Note: the PDK is modified. The flow below ran on ASAP7 with modified .lib files, in which the cells' delays, pin capacitances and power were randomly rescaled. The results are therefore not those of the original ASAP7. The other PDK files (.lef, .gds, wire RC) are unchanged.

[src/rtl/uart_pkg.sv]
// Shared definitions for the byte-to-serial UART transmitter: FSM encodings
// and the fixed frame-level constants.
package uart_pkg;

  typedef enum logic [1:0] {
    IDLE  = 2'd0,
    START = 2'd1,
    DATA  = 2'd2,
    STOP  = 2'd3
  } tx_state_t;

  localparam logic START_BIT  = 1'b0;
  localparam logic STOP_BIT   = 1'b1;
  localparam int   FRAME_BITS = 10;

endpackage

[src/rtl/uart_bit_timer.sv]
// Bit-period timer: counts clock cycles within one serial bit and pulses
// bit_tick on the last cycle of each bit. Held cleared while en is low.
module uart_bit_timer #(
  parameter int CLKS_PER_BIT = 16
) (
  input  logic clk,
  input  logic rst,
  input  logic en,
  output logic bit_tick
);

  localparam int CNT_W = ($clog2(CLKS_PER_BIT + 1) < 1) ? 1 : $clog2(CLKS_PER_BIT + 1);
  localparam logic [CNT_W-1:0] LAST_COUNT = CNT_W'(CLKS_PER_BIT - 1);

  logic [CNT_W-1:0] count;

  // Wrap at the bit boundary so the next bit starts counting from zero.
  always_ff @(posedge clk) begin
    if (rst || !en) begin
      count <= '0;
    end else if (count == LAST_COUNT) begin
      count <= '0;
    end else begin
      count <= count + 1'b1;
    end
  end

  assign bit_tick = en && (count == LAST_COUNT);

endmodule

[src/rtl/bus_uart_tx.sv]
// Byte-stream to UART serialiser: accepts one byte per valid/ready handshake
// and sends start bit, 8 data bits LSB first, then stop bit.
module bus_uart_tx
  import uart_pkg::*;
#(
  parameter int DATA_W       = 8,
  parameter int CLKS_PER_BIT = 16
) (
  input  logic              clk,
  input  logic              rst,
  input  logic [DATA_W-1:0] data_in,
  input  logic              data_valid,
  output logic              data_ready,
  output logic              tx,
  output logic              busy,
  output logic              frame_done
);

  localparam logic [2:0] LAST_BIT = 3'(DATA_W - 1);

  tx_state_t         state;
  tx_state_t         state_next;
  logic [DATA_W-1:0] shift_reg;
  logic [DATA_W-1:0] shift_next;
  logic [2:0]        bit_cnt;
  logic [2:0]        bit_cnt_next;
  logic              tx_next;
  logic              bit_tick;
  logic              accept;

  uart_bit_timer #(
    .CLKS_PER_BIT(CLKS_PER_BIT)
  ) u_bit_timer (
    .clk     (clk),
    .rst     (rst),
    .en      (busy),
    .bit_tick(bit_tick)
  );

  assign data_ready = (state == IDLE);
  assign busy       = (state != IDLE);
  assign frame_done = (state == STOP) && bit_tick;
  assign accept     = data_valid && data_ready;

  always_ff @(posedge clk) begin
    if (rst) begin
      state     <= IDLE;
      shift_reg <= '0;
      bit_cnt   <= '0;
      tx        <= STOP_BIT;
    end else begin
      state     <= state_next;
      shift_reg <= shift_next;
      bit_cnt   <= bit_cnt_next;
      tx        <= tx_next;
    end
  end

  // tx is computed from the next state so the registered line level lines up
  // with the state it belongs to.
  always_comb begin
    state_next   = state;
    shift_next   = shift_reg;
    bit_cnt_next = bit_cnt;
    tx_next      = STOP_BIT;
    case (state)
      IDLE: begin
        if (accept) begin
          state_next = START;
          shift_next = data_in;
          tx_next    = START_BIT;
        end
      end
      START: begin
        tx_next = START_BIT;
        if (bit_tick) begin
          state_next = DATA;
          tx_next    = shift_reg[0];
        end
      end
      DATA: begin
        tx_next = shift_reg[0];
        if (bit_tick) begin
          if (bit_cnt == LAST_BIT) begin
            state_next   = STOP;
            bit_cnt_next = '0;
            tx_next      = STOP_BIT;
          end else begin
            bit_cnt_next = bit_cnt + 3'd1;
            shift_next   = shift_reg >> 1;
            tx_next      = shift_reg[1];
          end
        end
      end
      STOP: begin
        tx_next = STOP_BIT;
        if (bit_tick) begin
          state_next = IDLE;
        end
      end
      default: begin
        state_next = IDLE;
      end
    endcase
  end

endmodule

[config.mk]
export PLATFORM = asap7
export DESIGN_NAME = bus_uart_tx
export DESIGN_NICKNAME = d
export VERILOG_FILES = /design/src/rtl/uart_pkg.sv /design/src/rtl/uart_bit_timer.sv /design/src/rtl/bus_uart_tx.sv
export SDC_FILE = /design/constraint.sdc
export NUM_CORES = 1
export LEC_CHECK = 0
export BUFFER_PORTS_ARGS = -buffer_cell BUFx2_ASAP7_75t_R
export CAP_MARGIN = 20
export CORE_ASPECT_RATIO = 1.5
export CORE_MARGIN = 1
export CORE_UTILIZATION = 45
export CORNER = TC
export CTS_CLUSTER_SIZE = 30
export DETAILED_ROUTE_END_ITERATION = 8
export HOLD_SLACK_MARGIN = 10.0
export MAX_ROUTING_LAYER = M5
export PLACE_DENSITY = 0.69
export SLEW_MARGIN = 20
export SYNTH_ARGS = -nofsm -noshare
export SYNTH_HDL_FRONTEND = slang
export SYNTH_HIERARCHICAL = 1
export SYNTH_MINIMUM_KEEP_SIZE = 0
export SYNTH_SLANG_ARGS = --single-unit
export TC_NLDM_LIB_FILES = /design/modified/asap7sc7p5t_AO_RVT_TT_nldm_211120.lib /design/modified/asap7sc7p5t_INVBUF_RVT_TT_nldm_220122.lib /design/modified/asap7sc7p5t_OA_RVT_TT_nldm_211120.lib /design/modified/asap7sc7p5t_SIMPLE_RVT_TT_nldm_211120.lib /design/modified/asap7sc7p5t_SEQ_RVT_TT_nldm_220123.lib
[constraint.sdc]
# times in ps, capacitances in fF
create_clock -name clk -period 240 [get_ports clk]
set_input_delay 48 -clock clk [delete_from_list [all_inputs] [get_ports clk]]
set_output_delay 48 -clock clk [all_outputs]
set_load 0.5 [all_outputs]
[asap7_excerpts/config.mk]
# Some lines of asap7/config.mk
# The design's config.mk overrides what is set with ?=.
export DONT_USE_CELLS          = *x1p*_ASAP7* *xp*_ASAP7*
export DONT_USE_CELLS          += SDF* ICG*
export MIN_ROUTING_LAYER       ?= M2
export MIN_CLK_ROUTING_LAYER   ?= M4
export MAX_ROUTING_LAYER       ?= M7
[asap7_excerpts/tech.lef]
# Some lines of asap7/lef/asap7_tech_1x_201209.lef
LAYER M1
  TYPE ROUTING ;
  DIRECTION VERTICAL ;
  PITCH 0.036 ;
  WIDTH 0.018 ;
END M1
LAYER M2
  TYPE ROUTING ;
  DIRECTION HORIZONTAL ;
  WIDTH 0.018 ;
  PITCH 0.045 0.036 ;
END M2
LAYER M3
  TYPE ROUTING ;
  DIRECTION VERTICAL ;
  PITCH 0.036 ;
  WIDTH 0.018 ;
END M3
LAYER M4
  TYPE ROUTING ;
  DIRECTION HORIZONTAL ;
  PITCH 0.048 ;
  WIDTH 0.024 ;
END M4
LAYER M5
  TYPE ROUTING ;
  DIRECTION VERTICAL ;
  PITCH 0.048 ;
  WIDTH 0.024 ;
END M5
LAYER M6
  TYPE ROUTING ;
  DIRECTION HORIZONTAL ;
  PITCH 0.064 ;
  WIDTH 0.032 ;
END M6
LAYER M7
  TYPE ROUTING ;
  DIRECTION VERTICAL ;
  PITCH 0.064 ;
  WIDTH 0.032 ;
  TYPE ROUTING ;
  DIRECTION VERTICAL ;
END M7
# Some lines of asap7/lef/asap7sc7p5t_28_R_1x_220121a.lef
SITE asap7sc7p5t
  CLASS CORE ;
  SIZE 0.054 BY 0.270 ;
END asap7sc7p5t
[asap7_excerpts/setRC.tcl]
# Some lines of asap7/setRC.tcl
# Resistance in kohm and capacitance in fF, per um of wire. Final timing uses extracted values instead.
set_layer_rc -layer M2 -resistance 4.62311E-02 -capacitance 1.84542E-01
set_layer_rc -layer M3 -resistance 3.63251E-02 -capacitance 1.53955E-01
set_layer_rc -layer M4 -resistance 2.03083E-02 -capacitance 1.89434E-01
set_layer_rc -layer M5 -resistance 1.93005E-02 -capacitance 1.71593E-01
set_layer_rc -layer M6 -resistance 1.18619E-02 -capacitance 1.76146E-01
set_layer_rc -layer M7 -resistance 1.25311E-02 -capacitance 1.47030E-01
set_wire_rc -signal -resistance 3.23151E-02 -capacitance 1.73323E-01
set_wire_rc -clock -resistance 5.13971E-02 -capacitance 1.44549E-01
[asap7_excerpts/modified/cells.lib]
/* Modified .lib (not the original ASAP7 values) */
/* An excerpt, not the whole library; the values are the modified ones that the flow read. Cells:
   for some kinds of gate, the type with the most total area after synthesis of run 1. Some cells of
   the worst setup path after synthesis of run 1 are included. Some of that path's arcs have their
   delay table, with only the index points near the path's slews and loads. Where several tables fit
   an arc's edges, the slowest sets its delay; tables that set no delay on this path are left out.
   The other tables are samples, cut to their first index points. All files have the units and
   conditions of the first. Other cells, attributes and tables are omitted. */
/* /design/modified/asap7sc7p5t_AO_RVT_TT_nldm_211120.lib (modified) */
library (asap7sc7p5t_AO_RVT_TT_nldm_211120) {
  delay_model : table_lookup;
  capacitive_load_unit (1,ff);
  leakage_power_unit : "1pW";
  time_unit : "1ps";
  voltage_unit : "1V";
  nom_voltage : 0.7;
  lu_table_template (delay_template_7x7_x1) {
    variable_1 : input_net_transition;
    variable_2 : total_output_net_capacitance;
  }
  power_lut_template (power_template_7x7_x1) {
    variable_1 : input_transition_time;
    variable_2 : total_output_net_capacitance;
  }
  cell (AO21x1_ASAP7_75t_R) {
    area : 0.08748;
    leakage_power () {
      value : 148.026;
    }
    pin (Y) {
      direction : output;
      function : "(A1 * A2) + (B)";
      max_capacitance : 46.08;
      timing () {
        related_pin : "A1";
        timing_sense : positive_unate;
        timing_type : combinational;
        cell_rise (delay_template_7x7_x1) {
          index_1 ("5, 10, 20");
          index_2 ("0.72, 1.44");
          values ( \
            "13.9677, 16.7091", \
            "14.8958, 17.6359", \
            "16.6006, 19.3436" \
          );
        }
      }
      internal_power () {
        related_pin : "B";
        when : "(!A1 * !A2)";
        rise_power (power_template_7x7_x1) {
          index_1 ("5, 10");
          index_2 ("0.72, 1.44, 2.88");
          values ( \
            "0.0970291, 0.100921, 0.104107", \
            "0.0930355, 0.0967075, 0.100011" \
          );
        }
      }
    }
    pin (A1) {
      direction : input;
      capacitance : 0.66723;
    }
    pin (A2) {
      direction : input;
      capacitance : 0.684024;
    }
    pin (B) {
      direction : input;
      capacitance : 0.684884;
    }
  }
}
/* /design/modified/asap7sc7p5t_INVBUF_RVT_TT_nldm_220122.lib (modified) */
library (asap7sc7p5t_INVBUF_RVT_TT_nldm_211120) {
  lu_table_template (delay_template_7x7_x1) {
    variable_1 : input_net_transition;
    variable_2 : total_output_net_capacitance;
  }
  cell (BUFx6f_ASAP7_75t_R) {
    area : 0.1458;
    leakage_power () {
      value : 785.802;
    }
    pin (Y) {
      direction : output;
      function : "A";
      max_capacitance : 184.32;
      timing () {
        related_pin : "A";
        timing_sense : positive_unate;
        timing_type : combinational;
        cell_rise (delay_template_7x7_x1) {
          index_1 ("5, 10");
          index_2 ("2.88, 5.76");
          values ( \
            "8.81334, 10.2662", \
            "9.85194, 11.3018" \
          );
        }
      }
    }
    pin (A) {
      direction : input;
      capacitance : 1.0465;
    }
  }
  cell (INVx1_ASAP7_75t_R) {
    area : 0.04374;
    leakage_power () {
      value : 45.5313;
    }
    pin (Y) {
      direction : output;
      function : "!A";
      max_capacitance : 46.08;
    }
    pin (A) {
      direction : input;
      capacitance : 0.564134;
    }
  }
  cell (INVx2_ASAP7_75t_R) {
    area : 0.05832;
    pin (Y) {
      direction : output;
      function : "!A";
      max_capacitance : 92.16;
      timing () {
        related_pin : "A";
        timing_sense : negative_unate;
        timing_type : combinational;
        cell_fall (delay_template_7x7_x1) {
          index_1 ("20, 40");
          index_2 ("2.88, 5.76, 11.52");
          values ( \
            "12.9774, 18.1067, 27.4291", \
            "17.2747, 24.2315, 34.7631" \
          );
        }
      }
    }
    pin (A) {
      direction : input;
      capacitance : 1.08546;
    }
  }
}
/* /design/modified/asap7sc7p5t_OA_RVT_TT_nldm_211120.lib (modified) */
library (asap7sc7p5t_OA_RVT_TT_nldm_211120) {
  lu_table_template (delay_template_7x7_x1) {
    variable_1 : input_net_transition;
    variable_2 : total_output_net_capacitance;
  }
  cell (OA211x2_ASAP7_75t_R) {
    area : 0.11664;
    leakage_power () {
      value : 150.524;
    }
    pin (Y) {
      direction : output;
      function : "(A1 * B * C) + (A2 * B * C)";
      max_capacitance : 92.16;
      timing () {
        related_pin : "A1";
        timing_sense : positive_unate;
        timing_type : combinational;
        cell_rise (delay_template_7x7_x1) {
          index_1 ("5, 10, 20");
          index_2 ("1.44, 2.88");
          values ( \
            "15.89, 18.4188", \
            "16.7411, 19.2731", \
            "18.6106, 21.1334" \
          );
        }
      }
    }
    pin (A1) {
      direction : input;
      capacitance : 0.546663;
    }
    pin (A2) {
      direction : input;
      capacitance : 0.578937;
    }
    pin (B) {
      direction : input;
      capacitance : 0.441069;
    }
    pin (C) {
      direction : input;
      capacitance : 0.452988;
    }
  }
}
/* /design/modified/asap7sc7p5t_SIMPLE_RVT_TT_nldm_211120.lib (modified) */
library (asap7sc7p5t_SIMPLE_RVT_TT_nldm_211120) {
  lu_table_template (delay_template_7x7_x1) {
    variable_1 : input_net_transition;
    variable_2 : total_output_net_capacitance;
  }
  power_lut_template (power_template_7x7_x1) {
    variable_1 : input_transition_time;
    variable_2 : total_output_net_capacitance;
  }
  cell (AND3x1_ASAP7_75t_R) {
    area : 0.08748;
    leakage_power () {
      value : 165.246;
    }
    pin (Y) {
      direction : output;
      function : "(A * B * C)";
      max_capacitance : 46.08;
      internal_power () {
        related_pin : "C";
        rise_power (power_template_7x7_x1) {
          index_1 ("5, 10");
          index_2 ("0.72, 1.44");
          values ( \
            "0.12211, 0.127437", \
            "0.118095, 0.123177" \
          );
        }
      }
    }
    pin (A) {
      direction : input;
      capacitance : 0.666423;
    }
    pin (B) {
      direction : input;
      capacitance : 0.624907;
    }
    pin (C) {
      direction : input;
      capacitance : 0.624088;
    }
  }
  cell (AND3x2_ASAP7_75t_R) {
    area : 0.10206;
    pin (Y) {
      direction : output;
      function : "(A * B * C)";
      max_capacitance : 92.16;
      timing () {
        related_pin : "C";
        timing_sense : positive_unate;
        timing_type : combinational;
        cell_rise (delay_template_7x7_x1) {
          index_1 ("10, 20");
          index_2 ("2.88, 5.76");
          values ( \
            "35.3853, 42.7548", \
            "37.2228, 44.6063" \
          );
        }
      }
    }
    pin (A) {
      direction : input;
      capacitance : 0.667218;
    }
    pin (B) {
      direction : input;
      capacitance : 0.62241;
    }
    pin (C) {
      direction : input;
      capacitance : 0.660049;
    }
  }
  cell (NAND2x1_ASAP7_75t_R) {
    area : 0.08748;
    leakage_power () {
      value : 96.7096;
    }
    pin (Y) {
      direction : output;
      function : "(!A) + (!B)";
      max_capacitance : 46.08;
      timing () {
        related_pin : "A";
        timing_sense : negative_unate;
        timing_type : combinational;
        cell_rise (delay_template_7x7_x1) {
          index_1 ("5, 10, 20");
          index_2 ("0.72, 1.44");
          values ( \
            "6.22626, 8.00478", \
            "7.2555, 9.0924", \
            "9.45042, 11.2527" \
          );
        }
      }
    }
    pin (A) {
      direction : input;
      capacitance : 1.17832;
    }
    pin (B) {
      direction : input;
      capacitance : 1.17849;
    }
  }
  cell (NOR3x1_ASAP7_75t_R) {
    area : 0.16038;
    leakage_power () {
      value : 88.0648;
    }
    pin (Y) {
      direction : output;
      function : "(!A * !B * !C)";
      max_capacitance : 46.08;
      timing () {
        related_pin : "A";
        timing_sense : negative_unate;
        timing_type : combinational;
        cell_rise (delay_template_7x7_x1) {
          index_1 ("5, 10");
          index_2 ("0.72, 1.44");
          values ( \
            "9.62152, 12.7587", \
            "11.0356, 14.2597" \
          );
        }
      }
    }
    pin (A) {
      direction : input;
      capacitance : 1.4869;
    }
    pin (B) {
      direction : input;
      capacitance : 1.44438;
    }
    pin (C) {
      direction : input;
      capacitance : 1.39578;
    }
  }
  cell (OR3x1_ASAP7_75t_R) {
    area : 0.08748;
    leakage_power () {
      value : 115.58;
    }
    pin (Y) {
      direction : output;
      function : "(A) + (B) + (C)";
      max_capacitance : 46.08;
    }
    pin (A) {
      direction : input;
      capacitance : 0.757132;
    }
    pin (B) {
      direction : input;
      capacitance : 0.707919;
    }
    pin (C) {
      direction : input;
      capacitance : 0.708285;
    }
  }
  cell (OR4x1_ASAP7_75t_R) {
    area : 0.10206;
    pin (Y) {
      direction : output;
      function : "(A) + (B) + (C) + (D)";
      max_capacitance : 46.08;
      timing () {
        related_pin : "B";
        timing_sense : positive_unate;
        timing_type : combinational;
        cell_fall (delay_template_7x7_x1) {
          index_1 ("20, 40");
          index_2 ("0.72, 1.44, 2.88");
          values ( \
            "34.158, 37.8598, 43.8607", \
            "38.381, 42.0703, 48.1081" \
          );
        }
      }
    }
    pin (A) {
      direction : input;
      capacitance : 0.763104;
    }
    pin (B) {
      direction : input;
      capacitance : 0.706374;
    }
    pin (C) {
      direction : input;
      capacitance : 0.701155;
    }
    pin (D) {
      direction : input;
      capacitance : 0.726057;
    }
  }
  cell (OR5x2_ASAP7_75t_R) {
    area : 0.13122;
    pin (Y) {
      direction : output;
      function : "(A) + (B) + (C) + (D) + (E)";
      max_capacitance : 92.16;
      timing () {
        related_pin : "E";
        timing_sense : positive_unate;
        timing_type : combinational;
        cell_fall (delay_template_7x7_x1) {
          index_1 ("10, 20");
          index_2 ("1.44, 2.88");
          values ( \
            "51.7213, 56.4511", \
            "53.454, 58.1907" \
          );
        }
      }
    }
    pin (A) {
      direction : input;
      capacitance : 0.661894;
    }
    pin (B) {
      direction : input;
      capacitance : 0.600932;
    }
    pin (C) {
      direction : input;
      capacitance : 0.598572;
    }
    pin (D) {
      direction : input;
      capacitance : 0.600515;
    }
    pin (E) {
      direction : input;
      capacitance : 0.647927;
    }
  }
  cell (XOR2x2_ASAP7_75t_R) {
    area : 0.16038;
    leakage_power () {
      value : 241.688;
    }
    pin (Y) {
      direction : output;
      function : "(A * !B) + (!A * B)";
      max_capacitance : 92.16;
      timing () {
        related_pin : "B";
        timing_sense : negative_unate;
        timing_type : combinational;
        when : "A";
        cell_rise (delay_template_7x7_x1) {
          index_1 ("10, 20, 40");
          index_2 ("1.44, 2.88");
          values ( \
            "29.8192, 33.117", \
            "32.8333, 36.1307", \
            "37.9457, 41.3003" \
          );
        }
      }
    }
    pin (A) {
      direction : input;
      capacitance : 1.07738;
    }
    pin (B) {
      direction : input;
      capacitance : 1.13728;
    }
  }
}
/* /design/modified/asap7sc7p5t_SEQ_RVT_TT_nldm_220123.lib (modified) */
library (asap7sc7p5t_SEQ_RVT_TT_nldm_220123) {
  lu_table_template (delay_template_7x7) {
    variable_1 : input_net_transition;
    variable_2 : total_output_net_capacitance;
  }
  power_lut_template (passive_power_template_7x1) {
    variable_1 : input_transition_time;
  }
  cell (DFFHQNx1_ASAP7_75t_R) {
    area : 0.2916;
    leakage_power () {
      value : 250.413;
    }
    pin (QN) {
      direction : output;
      function : "IQN";
      max_capacitance : 46.08;
      timing () {
        related_pin : "CLK";
        timing_sense : non_unate;
        timing_type : rising_edge;
        cell_fall (delay_template_7x7) {
          index_1 ("5, 10");
          index_2 ("2.88, 5.76");
          values ( \
            "38.9036, 47.105", \
            "40.0508, 48.2525" \
          );
        }
      }
    }
    pin (CLK) {
      direction : input;
      capacitance : 0.555441;
      internal_power () {
        when : "(!D * !QN)";
        fall_power (passive_power_template_7x1) {
          index_1 ("5, 10");
          values ( \
            "0.384471, 0.382171" \
          );
        }
      }
    }
    pin (D) {
      direction : input;
      capacitance : 0.653822;
    }
    ff (IQN,IQNN) {
      clocked_on : "CLK";
      next_state : "!D";
    }
  }
}
# results with the modified .lib
## After elaboration in Yosys (flattened, before gate mapping)

Cells that the tools add are included.

- Register bits: 19
- Output and inout bits: 4
- Word-level logic and storage cells: 46
- Bits of input ports: 11

- Reductions and logical operators: 12
- Eq/ne operators: 11
- Add/sub/neg operators: 2
- Mux-type cells: 16

Operators with widths:

| cell | count |
|---|---|
| $mux W8 | 3 |
| $pmux W8 S2 | 1 |
| $mux W2 | 5 |
| $ne A2 B2 Y1 const B | 5 |
| $pmux W2 S4 | 1 |
| $add A5 B1 Y5 const B | 1 |
| $eq A5 B4 Y1 const B | 1 |
| $reduce_and A5 Y1 | 1 |
| $eq A2 B2 Y1 const B | 2 |
| $mux W1 | 4 |
| $pmux W1 S4 | 1 |
| $reduce_and A4 Y1 | 1 |
| $reduce_bool A2 Y1 | 2 |
| $add A3 B1 Y3 const B | 1 |
| $eq A3 B3 Y1 const B | 1 |
| $logic_and A1 B1 Y1 | 3 |
| $mux W3 | 1 |
| $eq A2 B1 Y1 const B | 1 |
| $logic_not A2 Y1 | 1 |
| $ne A2 B1 Y1 const B | 1 |
| $reduce_and A2 Y1 | 1 |
| $reduce_or A2 Y1 | 1 |
| $logic_not A1 Y1 | 1 |
| $logic_or A1 B1 Y1 | 1 |

## Logic depth before layout (Yosys ltp)

Gate-level depths: netlist of run 1.

- Depth after elaboration: 4
- Mapped depth: 8
- Depth with buffers taken out: 7

## Cells and area by module

Netlist of run 1, hierarchy kept.

Modules (own cells, without submodules):

| module | area an instance (µm²) | cells each | instances | seq. area each (µm²) |
|---|---|---|---|---|
| bus_uart_tx | 11.343 | 90 | 1 | 4.082 |
| uart_bit_timer | 2.916 | 21 | 1 | 1.458 |

## Worst setup path before layout of run 1

OpenSTA, ideal clock, no wires.

- Kind: register -> register
- Start point: register u_bit_timer.count[1]
- End point: register bit_cnt[2]
- Arrival: 252.7 ps
- Cell stages (with the launch flop): 8
- Required time: 229.4 ps
- Slack: -23.2 ps
- Setup time: 10.6 ps
- Clock period less this slack: 263.2 ps
- Cell sequence: DFFHQNx1 OR4x1 INVx1 AND3x2 INVx2 OR5x2 XOR2x2 AND2x4

- Cells in the longest elaborated chain, start to end: 3

Ends and longest elaborated chain:

| item | line | source |
|---|---|---|
| start: declaration | uart_bit_timer.sv:15 | `logic [CNT_W-1:0] count;` |
| start signal: assignment | uart_bit_timer.sv:24 | `count <= count + 1'b1;` |
| $eq A5 B4 Y1 | uart_bit_timer.sv:28 | `assign bit_tick = en && (count == LAST_COUNT);` |
| $logic_and A1 B1 Y1 | uart_bit_timer.sv:28 |  |
| named net bit_tick | bus_uart_tx.sv:28 | `logic bit_tick;` |
| $reduce_and A2 Y1 (no line) | - |  |
| end signal: assignment | bus_uart_tx.sv:54 | `bit_cnt <= bit_cnt_next;` |
| end: declaration | bus_uart_tx.sv:25 | `logic [2:0] bit_cnt;` |

The timed path passes the listed nets, and every way through them passes these cells.
A chain may end at the register's enable or synchronous reset.

## Final worst setup path of run 1

- Start point: register u_bit_timer.count[0]
- End point: register bit_cnt[2]

The elaborated chain is that of the path after synthesis.

## Use of the excerpt's cells after synthesis of run 1

Instances and area:

| library cell | count | total area (µm²) |
|---|---|---|
| DFFHQNx1 | 19 | 5.540 |
| AO21x1 | 15 | 1.312 |
| AND3x1 | 14 | 1.225 |
| OA211x2 | 10 | 1.166 |
| INVx1 | 15 | 0.656 |
| XOR2x2 | 3 | 0.481 |
| NAND2x1 | 4 | 0.350 |
| BUFx6f | 2 | 0.292 |
| OR3x1 | 3 | 0.262 |
| NOR3x1 | 1 | 0.160 |
| OR5x2 | 1 | 0.131 |
| INVx2 | 2 | 0.117 |
| AND3x2 | 1 | 0.102 |
| OR4x1 | 1 | 0.102 |
| other types (13) | 20 | 2.362 |
| total | 111 | 14.259 |

## Slew, load and delay along the worst setup path after synthesis of run 1

OpenSTA, ideal clock, no wires.

- Kind: register -> register
- Launch clock arrival: 0.0 ps

Arc by arc:

| library cell | pins | edge in and out | input slew (ps) | fanout | load capacitance (fF) | cell delay (ps) | arrival at the output (ps) |
|---|---|---|---|---|---|---|---|
| DFFHQNx1 | CLK -> QN | rise -> fall | 0.0 | 4 | 3.61 | 39.8 | 39.8 |
| OR4x1 | B -> Y | fall -> fall | 26.1 | 3 | 1.84 | 40.8 | 80.7 |
| INVx1 | A -> Y | fall -> rise | 19.9 | 1 | 0.66 | 11.3 | 91.9 |
| AND3x2 | C -> Y | rise -> rise | 12.2 | 5 | 4.69 | 40.4 | 132.3 |
| INVx2 | A -> Y | rise -> fall | 30.0 | 4 | 3.38 | 16.2 | 148.5 |
| OR5x2 | E -> Y | fall -> fall | 18.0 | 2 | 1.74 | 54.1 | 202.6 |
| XOR2x2 | B -> Y | fall -> rise | 19.1 | 1 | 1.11 | 31.8 | 234.4 |
| AND2x4 | B -> Y | rise -> rise | 9.9 | 1 | 0.65 | 18.2 | 252.7 |

- Arrival: 252.7 ps
- Required time: 229.4 ps
- Slack: -23.2 ps

# results with the modified .lib
==> results of run 1 <==
synthesized netlist by cell type, types with 2 or more instances:
cell and instances:
NAND2x1 4, INVx1 15, AND3x1 14, BUFx6f 2, BUFx2 3, OR3x1 3, AND2x2 4, OAI21x1 3
XOR2x2 3, AO21x1 15, OA211x2 10, DFFHQNx1 19, INVx2 2
how the worst max path moves through the flow:
stage / from / to / slack (ps)
global placement: u_bit_timer/count[3] / bit_cnt[2] / 10
CTS: u_bit_timer/count[1] / bit_cnt[2] / -0.8
floorplan: u_bit_timer/count[0] / bit_cnt[2] / -10
global route: u_bit_timer/count[0] / frame_done / -4
detailed placement: u_bit_timer/count[3] / bit_cnt[2] / 8
finish: u_bit_timer/count[0] / bit_cnt[2] / 1
what timing repair did:
action,4_1_cts,5_1_grt
endpoints found under the setup margin,1,2
gates resized for setup,3,0
setup buffers,1,2
pin swaps,1,1
worst register-to-register path, stage delays in order, from the launching register on:
cell and delay, ps:
DFFHQNx1 36, OR4x1 38, INVx1 13, AND3x4 29, BUFx6f 10, INVx4 5, OR5x2 51, XOR2x2 32
AND2x4 18
area by class of cell:
class,count,area [um2],share of cell area (%)
well taps,50,1.46,8.09
clock buffers,4,0.335,1.86
multi-input cells,69,7.42,41.2
flip-flops and latches,19,5.54,30.7
repair buffers,29,2.46,13.7
inverters,17,0.802,4.45
cell usage in the layout (no fill, tap or decap), types with 2 or more instances in the layout:
cell	n
AND2x2	4
AND3x1	14
AND3x4	2
AO21x1	15
BUFx2	16
BUFx3	14
BUFx6f	2
DFFHQNx1	19
INVx1	15
NAND2x1	4
OA211x2	10
OAI21x1	3
OR3x1	3
XOR2x2	3
metrics by stage:
stage | util (%) | TNS [ps] | hold slack, ps | setup slack, ps
after floorplan | - | -9.75 | 47.7 | -9.75
after global placement | 56.5 | 0 | 50.6 | 10.4
after detailed placement | 56.5 | 0 | 50.6 | 7.79
after CTS | 58.3 | -0.899 | 37.5 | -0.812
after global routing | 58.9 | -8.92 | 36.2 | -4.47
final | 58.9 | 0 | 37.9 | 1.44
power breakdown:
part	internal [mW]	switching (mW)
clock network	0.0183	0.0317
logic	0.0142	0.0138
registers	0.0657	0.00174
total	0.0982	0.0473
per-layer routing:
metal / global-route usage (%) / vias up / part of all wire [%]
M2: 10.8 / 515 / 36
M4: 1.54 / 13 / 5.1
M1: - / 433 / -
M3: 12.1 / 34 / 54
M6: - / 0 / 0
M5: 2.76 / 0 / 4.0
M7: - / - / 0
cell families (layout without fill, tap and decap cells):
kind of cell | after synthesis | in the layout | synth area share [%]
simple gates | 34 | 34 | 23.5
compound gates | 31 | 31 | 23.3
buf+inv | 23 | 50 | 9.82
flops | 19 | 19 | 38.9
xor+xnor | 4 | 4 | 4.50
==> run metrics, run 1 <==
status=completed; vias in the first global route=1,026; PortBufs=14; Post-Layout Cell Count=188; HP Class=in -> reg; Clock Skew=about 2.8 ps; CP Capture Type=flop; Skew-Pair Late Insertion Delay=28 ps; first-pass GRT wire length=416 um; dpl cells=181; synth warn=33; Worst Setup Start Kind=flop; P_leak=between 20 and 25 nW; Mapped Area=between 10 and 15 um2; Mapped Cells=111; Final Hold Violating Endpoints=0; Req. time, crit path=260 ps; synth top area cells=DFFHQNx1 39%, AO21x1 9.2%, AND3x1 8.6%; count of final setup violators=0; Die Wd=roughly 6.6 um; Worst R2R Setup Slack=between 1 and 1.5 ps; row count=25; pin count of the biggest net entering global routing=15; gpl congestion=0.516; Inserted Clock Buffers=3; total track usage=7.32%; worst slew pin tran=40.9 ps; Clock Tree Buf Depth=2; Max-cap violations=0; post-synth top area share=38.9%; max reg flops=8; Tcrit/Tclk final=between 90% and 100%; io pins=15; drc violations=0; Core Area=30.6 um2; DP HPWL=191 um; worst endpoint data arrival time=259 ps; H-tree levels=1; Finished Cell Area=18.0 um2; WP buf/inv=3; largest incremental delay on the critical path=51 ps; end of the worst register-to-register path=bit_cnt[2]; Hold-fix buffers, CTS=0; worst-path fanout max=2; die height=~8.9 um; Synth Flop Type=DFFHQNx1; CP max-delay cell=OR5x2; Final ANT Viol Nets=0; Crit path max-delay family=simple AND/OR/NAND/NOR gates; Max transition margin=87.2%; die footprint=58.7 um2; filler instances=~170; Peak VDD IR=2.97 mV; WL M2=slightly above 90 um; total wire length=around 250 um; Synth cell types=27; fraction of registers with async set/reset=0%; total iterations of the first detailed-routing run=2; Synth Area per Inst=0.128 um2; fin. max-slew vios=0; cell taking the most area after synthesis=DFFHQNx1; WL/cell=around 1.3 um; Total Power=between 100 and 150 uW; r2r startpoint=u_bit_timer/count[0]; Mapped Nets=122; Hold Crit Start=data_in[7]; r2r worst-path depth=8; DR WL M3=137 um; Area growth syn-to-layout=26.4%; Starting Density=46.6%; RSZ-0062 raised after global routing=yes; clock sinks=19; critical path cell sequence=OR4x1 > INVx1 > AND3x4 > BUFx6f > INVx4 > OR5x2 > XOR2x2 > AND2x4; diodes inserted=0; Vias=995; # nets final=150; Clock Pin Slew Worst Setup and Hold Paths=21 ps; type of the worst setup path=reg -> reg; PwrDens=8070 mW/mm2; DR iter-0 viols=6; share of cells above drive strength 1=between 40% and 50%; DR WL M4=13 um; Worst path depth=8; hold endpoint=shift_reg[7]; gr ovfl total=0; CTS tree=built; WHS Path Cells=2; Via density=about 5.3; root buffer cell=BUFx2; Cell Area, Placed=17.3 um2; Fmax achieved=4190 MHz; Final min period=239 ps; synthesized flop and latch total=19; Seq/Total Area, Yosys=38.9%
No activity file was read; power rests on OpenSTA's default activity.
==> inputs of run 2 (changes only) <==
- CORE_ASPECT_RATIO: 1.5 -> default
# results with the modified .lib
==> run metrics, run 2 (same netlist as run 1, synthesis figures left out) <==
type of the worst setup path=reg -> reg; Via density=approximately 5.9; commonest non-fill, non-tap cell in the layout=DFFHQNx1; worst endpoint data arrival time=between 200 and 300 ps; Fmax achieved=4180 MHz; worst-path fanout max=2; io pins=15; status=completed; Tcrit/Tclk final=99.7%; DR WL M4=19 um; share of cells above drive strength 1=43.8%; Seq pwr share=46.7%; diodes inserted=0; setup ws final=0.718 ps; Worst R2R Setup Slack=0.7 ps; PortBufs=14; HP Class=in -> reg; Fin Hold WS=37.0 ps; Area growth syn-to-layout=23.7%; Final min period=239 ps; dpl cells=171; H-tree levels=1; clock sinks=19; pin count of the biggest net entering global routing=13; total track usage=between 6 and 7%; PwrDens=~8200 mW/mm2; gr ovfl total=0; Req. time, crit path=261 ps; Starting Density=~47%; count of final setup violators=0; Hold-fix buffers, CTS=0; Sw Share=32.1%; CTS tree=built; DR WL M3=115 um; fin. max-slew vios=0; worst slew pin tran=71.3 ps; total wire length=242 um; vias in the first global route=983; die height=between 7 and 8 um; Logic pwr share=roughly 19%; Total Power=between 100 and 150 uW; # nets final=149; RSZ-0062 raised after global routing=yes; Post-Layout Cell Count=177; Inserted Clock Buffers=3; Worst Setup Start Kind=flop; Core Area=around 30 um2; Clock Tree Buf Depth=2; root buffer cell=BUFx2; Final ANT Viol Nets=0; Cell Int Power=98.2 uW; clock power share=34.0%; Max-cap violations=0; max reg flops=8; Die Wd=between 7 and 8 um; row count=20; Final Hold Violating Endpoints=0; Max transition margin=roughly 78%; P_leak=22.8 nW; most frequent cells in the layout=19 x DFFHQNx1, 16 x BUFx2, 15 x INVx1, 15 x AO21x1, 14 x AND3x1; Clock Skew=around 2.6 ps; Peak VDD IR=around 4.8 mV; Vias=1,048; drc violations=0; WL M2=95 um; WHS Path Cells=2; filler instances=160; die footprint=58.2 um2; Clock Pin Slew Worst Setup and Hold Paths=22 ps; DP HPWL=189 um; first-pass GRT wire length=404 um; NetSw=46.5 uW; pre-CTS setup slack=6.99 ps; WL/cell=1.37 um; gpl congestion=0.493; CP Capture Type=flop; total iterations of the first detailed-routing run=2; r2r worst-path depth=8; DR iter-0 viols=17; Skew-Pair Late Insertion Delay=between 20 and 30 ps
[run 2: cell types whose count changed in the layout (fill, tap and decap cells not counted)]
| cell | before | now |
|---|---|---|
| BUFx3 | 14 | 13 |
[run 2: what timing repair did]
item | CTS | global route
endpoints found under the setup margin | 1 | 2
setup buffers | 1 | 1
pin swaps | 1 | 1
resized for setup | 1 | 3
[run 2: worst paths after layout]
kind	startpoint	end
hold reg to reg	u_bit_timer/count[4]	u_bit_timer/count[4]
hold / removal	data_in[7]	shift_reg[7]
setup / recovery	u_bit_timer/count[3]	bit_cnt[2]
setup reg to reg	u_bit_timer/count[3]	bit_cnt[2]
[run 2: final cells by class]
type	instances	area [um2]	share of cell area [%]
well taps	40	1.17	6.61
clock buffers	4	0.335	1.90
repair buffers	28	2.38	13.5
multi-input cells	69	7.42	42.1
inverters	17	0.802	4.55
flip-flops and latches	19	5.54	31.4
[run 2: metal layers]
layer | part of all wire [%] | vias to the layer above | GRT usage [%]
M1 | - | 431 | -
M2 | 39 | 550 | 11.5
M6 | 0 | 0 | -
M4 | 7.9 | 14 | 1.63
M7 | 0 | - | -
M5 | 4.5 | 0 | 2.09
M3 | 48 | 53 | 10.6
[run 2: critical path, stage by stage, from the launching register on]
cell and delay (ps):
DFFHQNx1 37, OR4x1 38, INVx1 13, AND3x4 29, BUFx6f 10, INVx4 4
OR5x2 51, XOR2x2 32, AND2x4 19
[run 2: stage by stage]
| step | setup TNS (ps) | util [%] | cell area, um2 |
|---|---|---|---|
| finish | 0 | 58.7 | 17.6 |
| global route | -7.48 | 58.7 | 17.6 |
| CTS | -4.59 | 58.1 | 17.5 |
| detailed placement | 0 | 56.6 | 17.0 |
| global placement | 0 | 56.6 | 17.0 |
| floorplan | -9.75 | - | 14.4 |
[run 2: power by group through the flow]
| stage | combinational [mW] | clock, mW | sequential (mW) |
|---|---|---|---|
| after detailed placement | 0.0279 | 0 | 0.0700 |
| after global routing | 0.0292 | 0.0523 | 0.0676 |
| final | 0.0279 | 0.0492 | 0.0675 |
| after floorplan | 0.0216 | 0 | 0.0701 |
| after CTS | 0.0279 | 0.0494 | 0.0676 |
| after global placement | 0.0277 | 0 | 0.0699 |
==> inputs of run 3 (changes only) <==
- BUFFER_PORTS_ARGS: -buffer_cell BUFx2_ASAP7_75t_R -> -buffer_cell BUFx3_ASAP7_75t_R
- CAP_MARGIN: 20 -> default
- SETUP_SLACK_MARGIN: default -> 10.0
# results with the modified .lib
==> run metrics, run 3 (same netlist as run 1, synthesis figures left out) <==
Clock Tree Buf Depth=2; Cell Area, Placed=17.0 um2; DP HPWL=183 um; Cell Int Power=just under 100 uW; max layer used=M5; Inserted Clock Buffers=3; io pins=15; DR WL M3=125 um; setup ws final=-0.840 ps; Final ANT Viol Nets=0; status=finished, violations left; Setup TNS=-0.840 ps; Via density=between 5 and 6; worst slew pin tran=103 ps; Tcrit/Tclk final=100%; diodes inserted=0; fin. max-slew vios=0; CTS tree=built; die footprint=58.2 um2; most frequent cells in the layout=28 x BUFx3, 19 x DFFHQNx1, 15 x INVx1, 15 x AO21x1, 14 x AND3x1; NetSw=46.0 uW; Final Hold Violating Endpoints=0; Max-cap violations=0; Worst R2R Setup Slack=-0.8 ps; Req. time, crit path=between 200 and 300 ps; count of final setup violators=1; failing checks=negative setup slack; Skew-Pair Late Insertion Delay=27 ps; root buffer cell=BUFx2; Finished Cell Area=18.0 um2; Worst Setup Start Kind=flop; Final min period=241 ps; PwrDens=8060 mW/mm2; Clock Pin Slew Worst Setup and Hold Paths=21 ps; H-tree levels=1; Seq pwr share=46.5%; gpl congestion=0.501; pin count of the biggest net entering global routing=15; total iterations of the first detailed-routing run=3; die height=7.63 um; Die Wd=about 7.6 um; WHS Path Cells=2; Fmax achieved=4150 MHz; Peak VDD IR=3.99 mV; CP Capture Type=flop; first-pass GRT wire length=433 um; Hold-fix buffers, CTS=0; clock sinks=19; row count=20; Hold Crit Start=data_in[7]; Fin Hold WS=between 30 and 40 ps; worst endpoint data arrival time=260 ps; WL/cell=1.40 um; drc violations=0; RSZ-0062 raised after global routing=yes; Sw Share=31.7%; DR iter-0 viols=23; commonest non-fill, non-tap cell in the layout=BUFx3; Clock Skew=between 2 and 2.5 ps; Max transition margin=approximately 68%; total track usage=7.53%; r2r startpoint=u_bit_timer/count[2]; HP Class=in -> reg; Starting Density=47.5%; r2r worst-path depth=8; PortBufs=14; gr ovfl total=0; P_leak=24.7 nW; # nets final=151; share of cells above drive strength 1=44.6%; WL M2=around 110 um; type of the worst setup path=reg -> reg; end of the worst register-to-register path=bit_cnt[2]; hold endpoint=shift_reg[7]; Logic pwr share=19.9%; total wire length=251 um; max reg flops=8; Area growth syn-to-layout=26.3%; Core Area=30.0 um2; vias in the first global route=1,025; clock power share=between 30% and 40%; DR WL M4=10 um; Vias=1,021; worst-path fanout max=2
## run 3: changes by cell type in the layout (fill, tap and decap cells not counted)
cell   delta
BUFx2    -13
BUFx3    +15
## run 3: what timing repair did
item / 4_1_cts / 5_1_grt
setup buffers: 3 / 3
pin swaps: 3 / 4
resized for setup: 2 / 0
setup endpoints to repair: 2 / 4
## run 3: final cells by class
type                    count  area, um2
inverters                  17      0.802
multi-input cells          69       7.42
fillers                   168       12.0
clock buffers               4      0.335
repair buffers             30       2.74
well taps                  40       1.17
flip-flops and latches     19       5.54
## run 3: worst max path at each step
stage               slack, ps                 start          to
finish                   -0.8  u_bit_timer/count[2]  bit_cnt[2]
global route               -5  u_bit_timer/count[0]  bit_cnt[2]
CTS                      -0.2  u_bit_timer/count[1]  bit_cnt[2]
detailed placement          4  u_bit_timer/count[3]  bit_cnt[2]
global placement            4  u_bit_timer/count[3]  bit_cnt[2]
floorplan                 -10  u_bit_timer/count[0]  bit_cnt[2]
## run 3: through the flow
| step | worst slack, ps | utilization (%) | cells | power (mW) |
|---|---|---|---|---|
| after floorplan | -9.75 | - | 111 | 0.0917 |
| after global placement | 4.42 | 56.7 | 169 | 0.0983 |
| after detailed placement | 3.53 | 56.7 | 169 | 0.0987 |
| after CTS | -0.225 | 59.1 | 176 | 0.147 |
| after global routing | -5.05 | 60.0 | 179 | 0.151 |
| final | -0.840 | 60.0 | 179 | 0.145 |
## run 3: critical path, stage by stage (launching register included)
cell	delay (ps)
DFFHQNx1	37
OR4x1	38
INVx1	13
AND3x4	29
BUFx6f	10
INVx4	5
OR5x2	51
XOR2x2	31
AND2x4	18
## run 3: power groups by stage
stage	sequential (mW)	combinational (mW)	clock [mW]
2_1_floorplan	0.0701	0.0216	0
3_3_place_gp	0.0698	0.0285	0
3_5_place_dp	0.0699	0.0288	0
4_1_cts	0.0675	0.0289	0.0503
5_1_grt	0.0676	0.0302	0.0534
6_report	0.0675	0.0288	0.0488
## run 3: metal layers
metal / track usage [%] / up-vias
M7: - / -
M6: - / 0
M5: 2.38 / 0
M4: 1.41 / 12
M3: 11.5 / 37
M2: 12.9 / 537
M1: - / 435
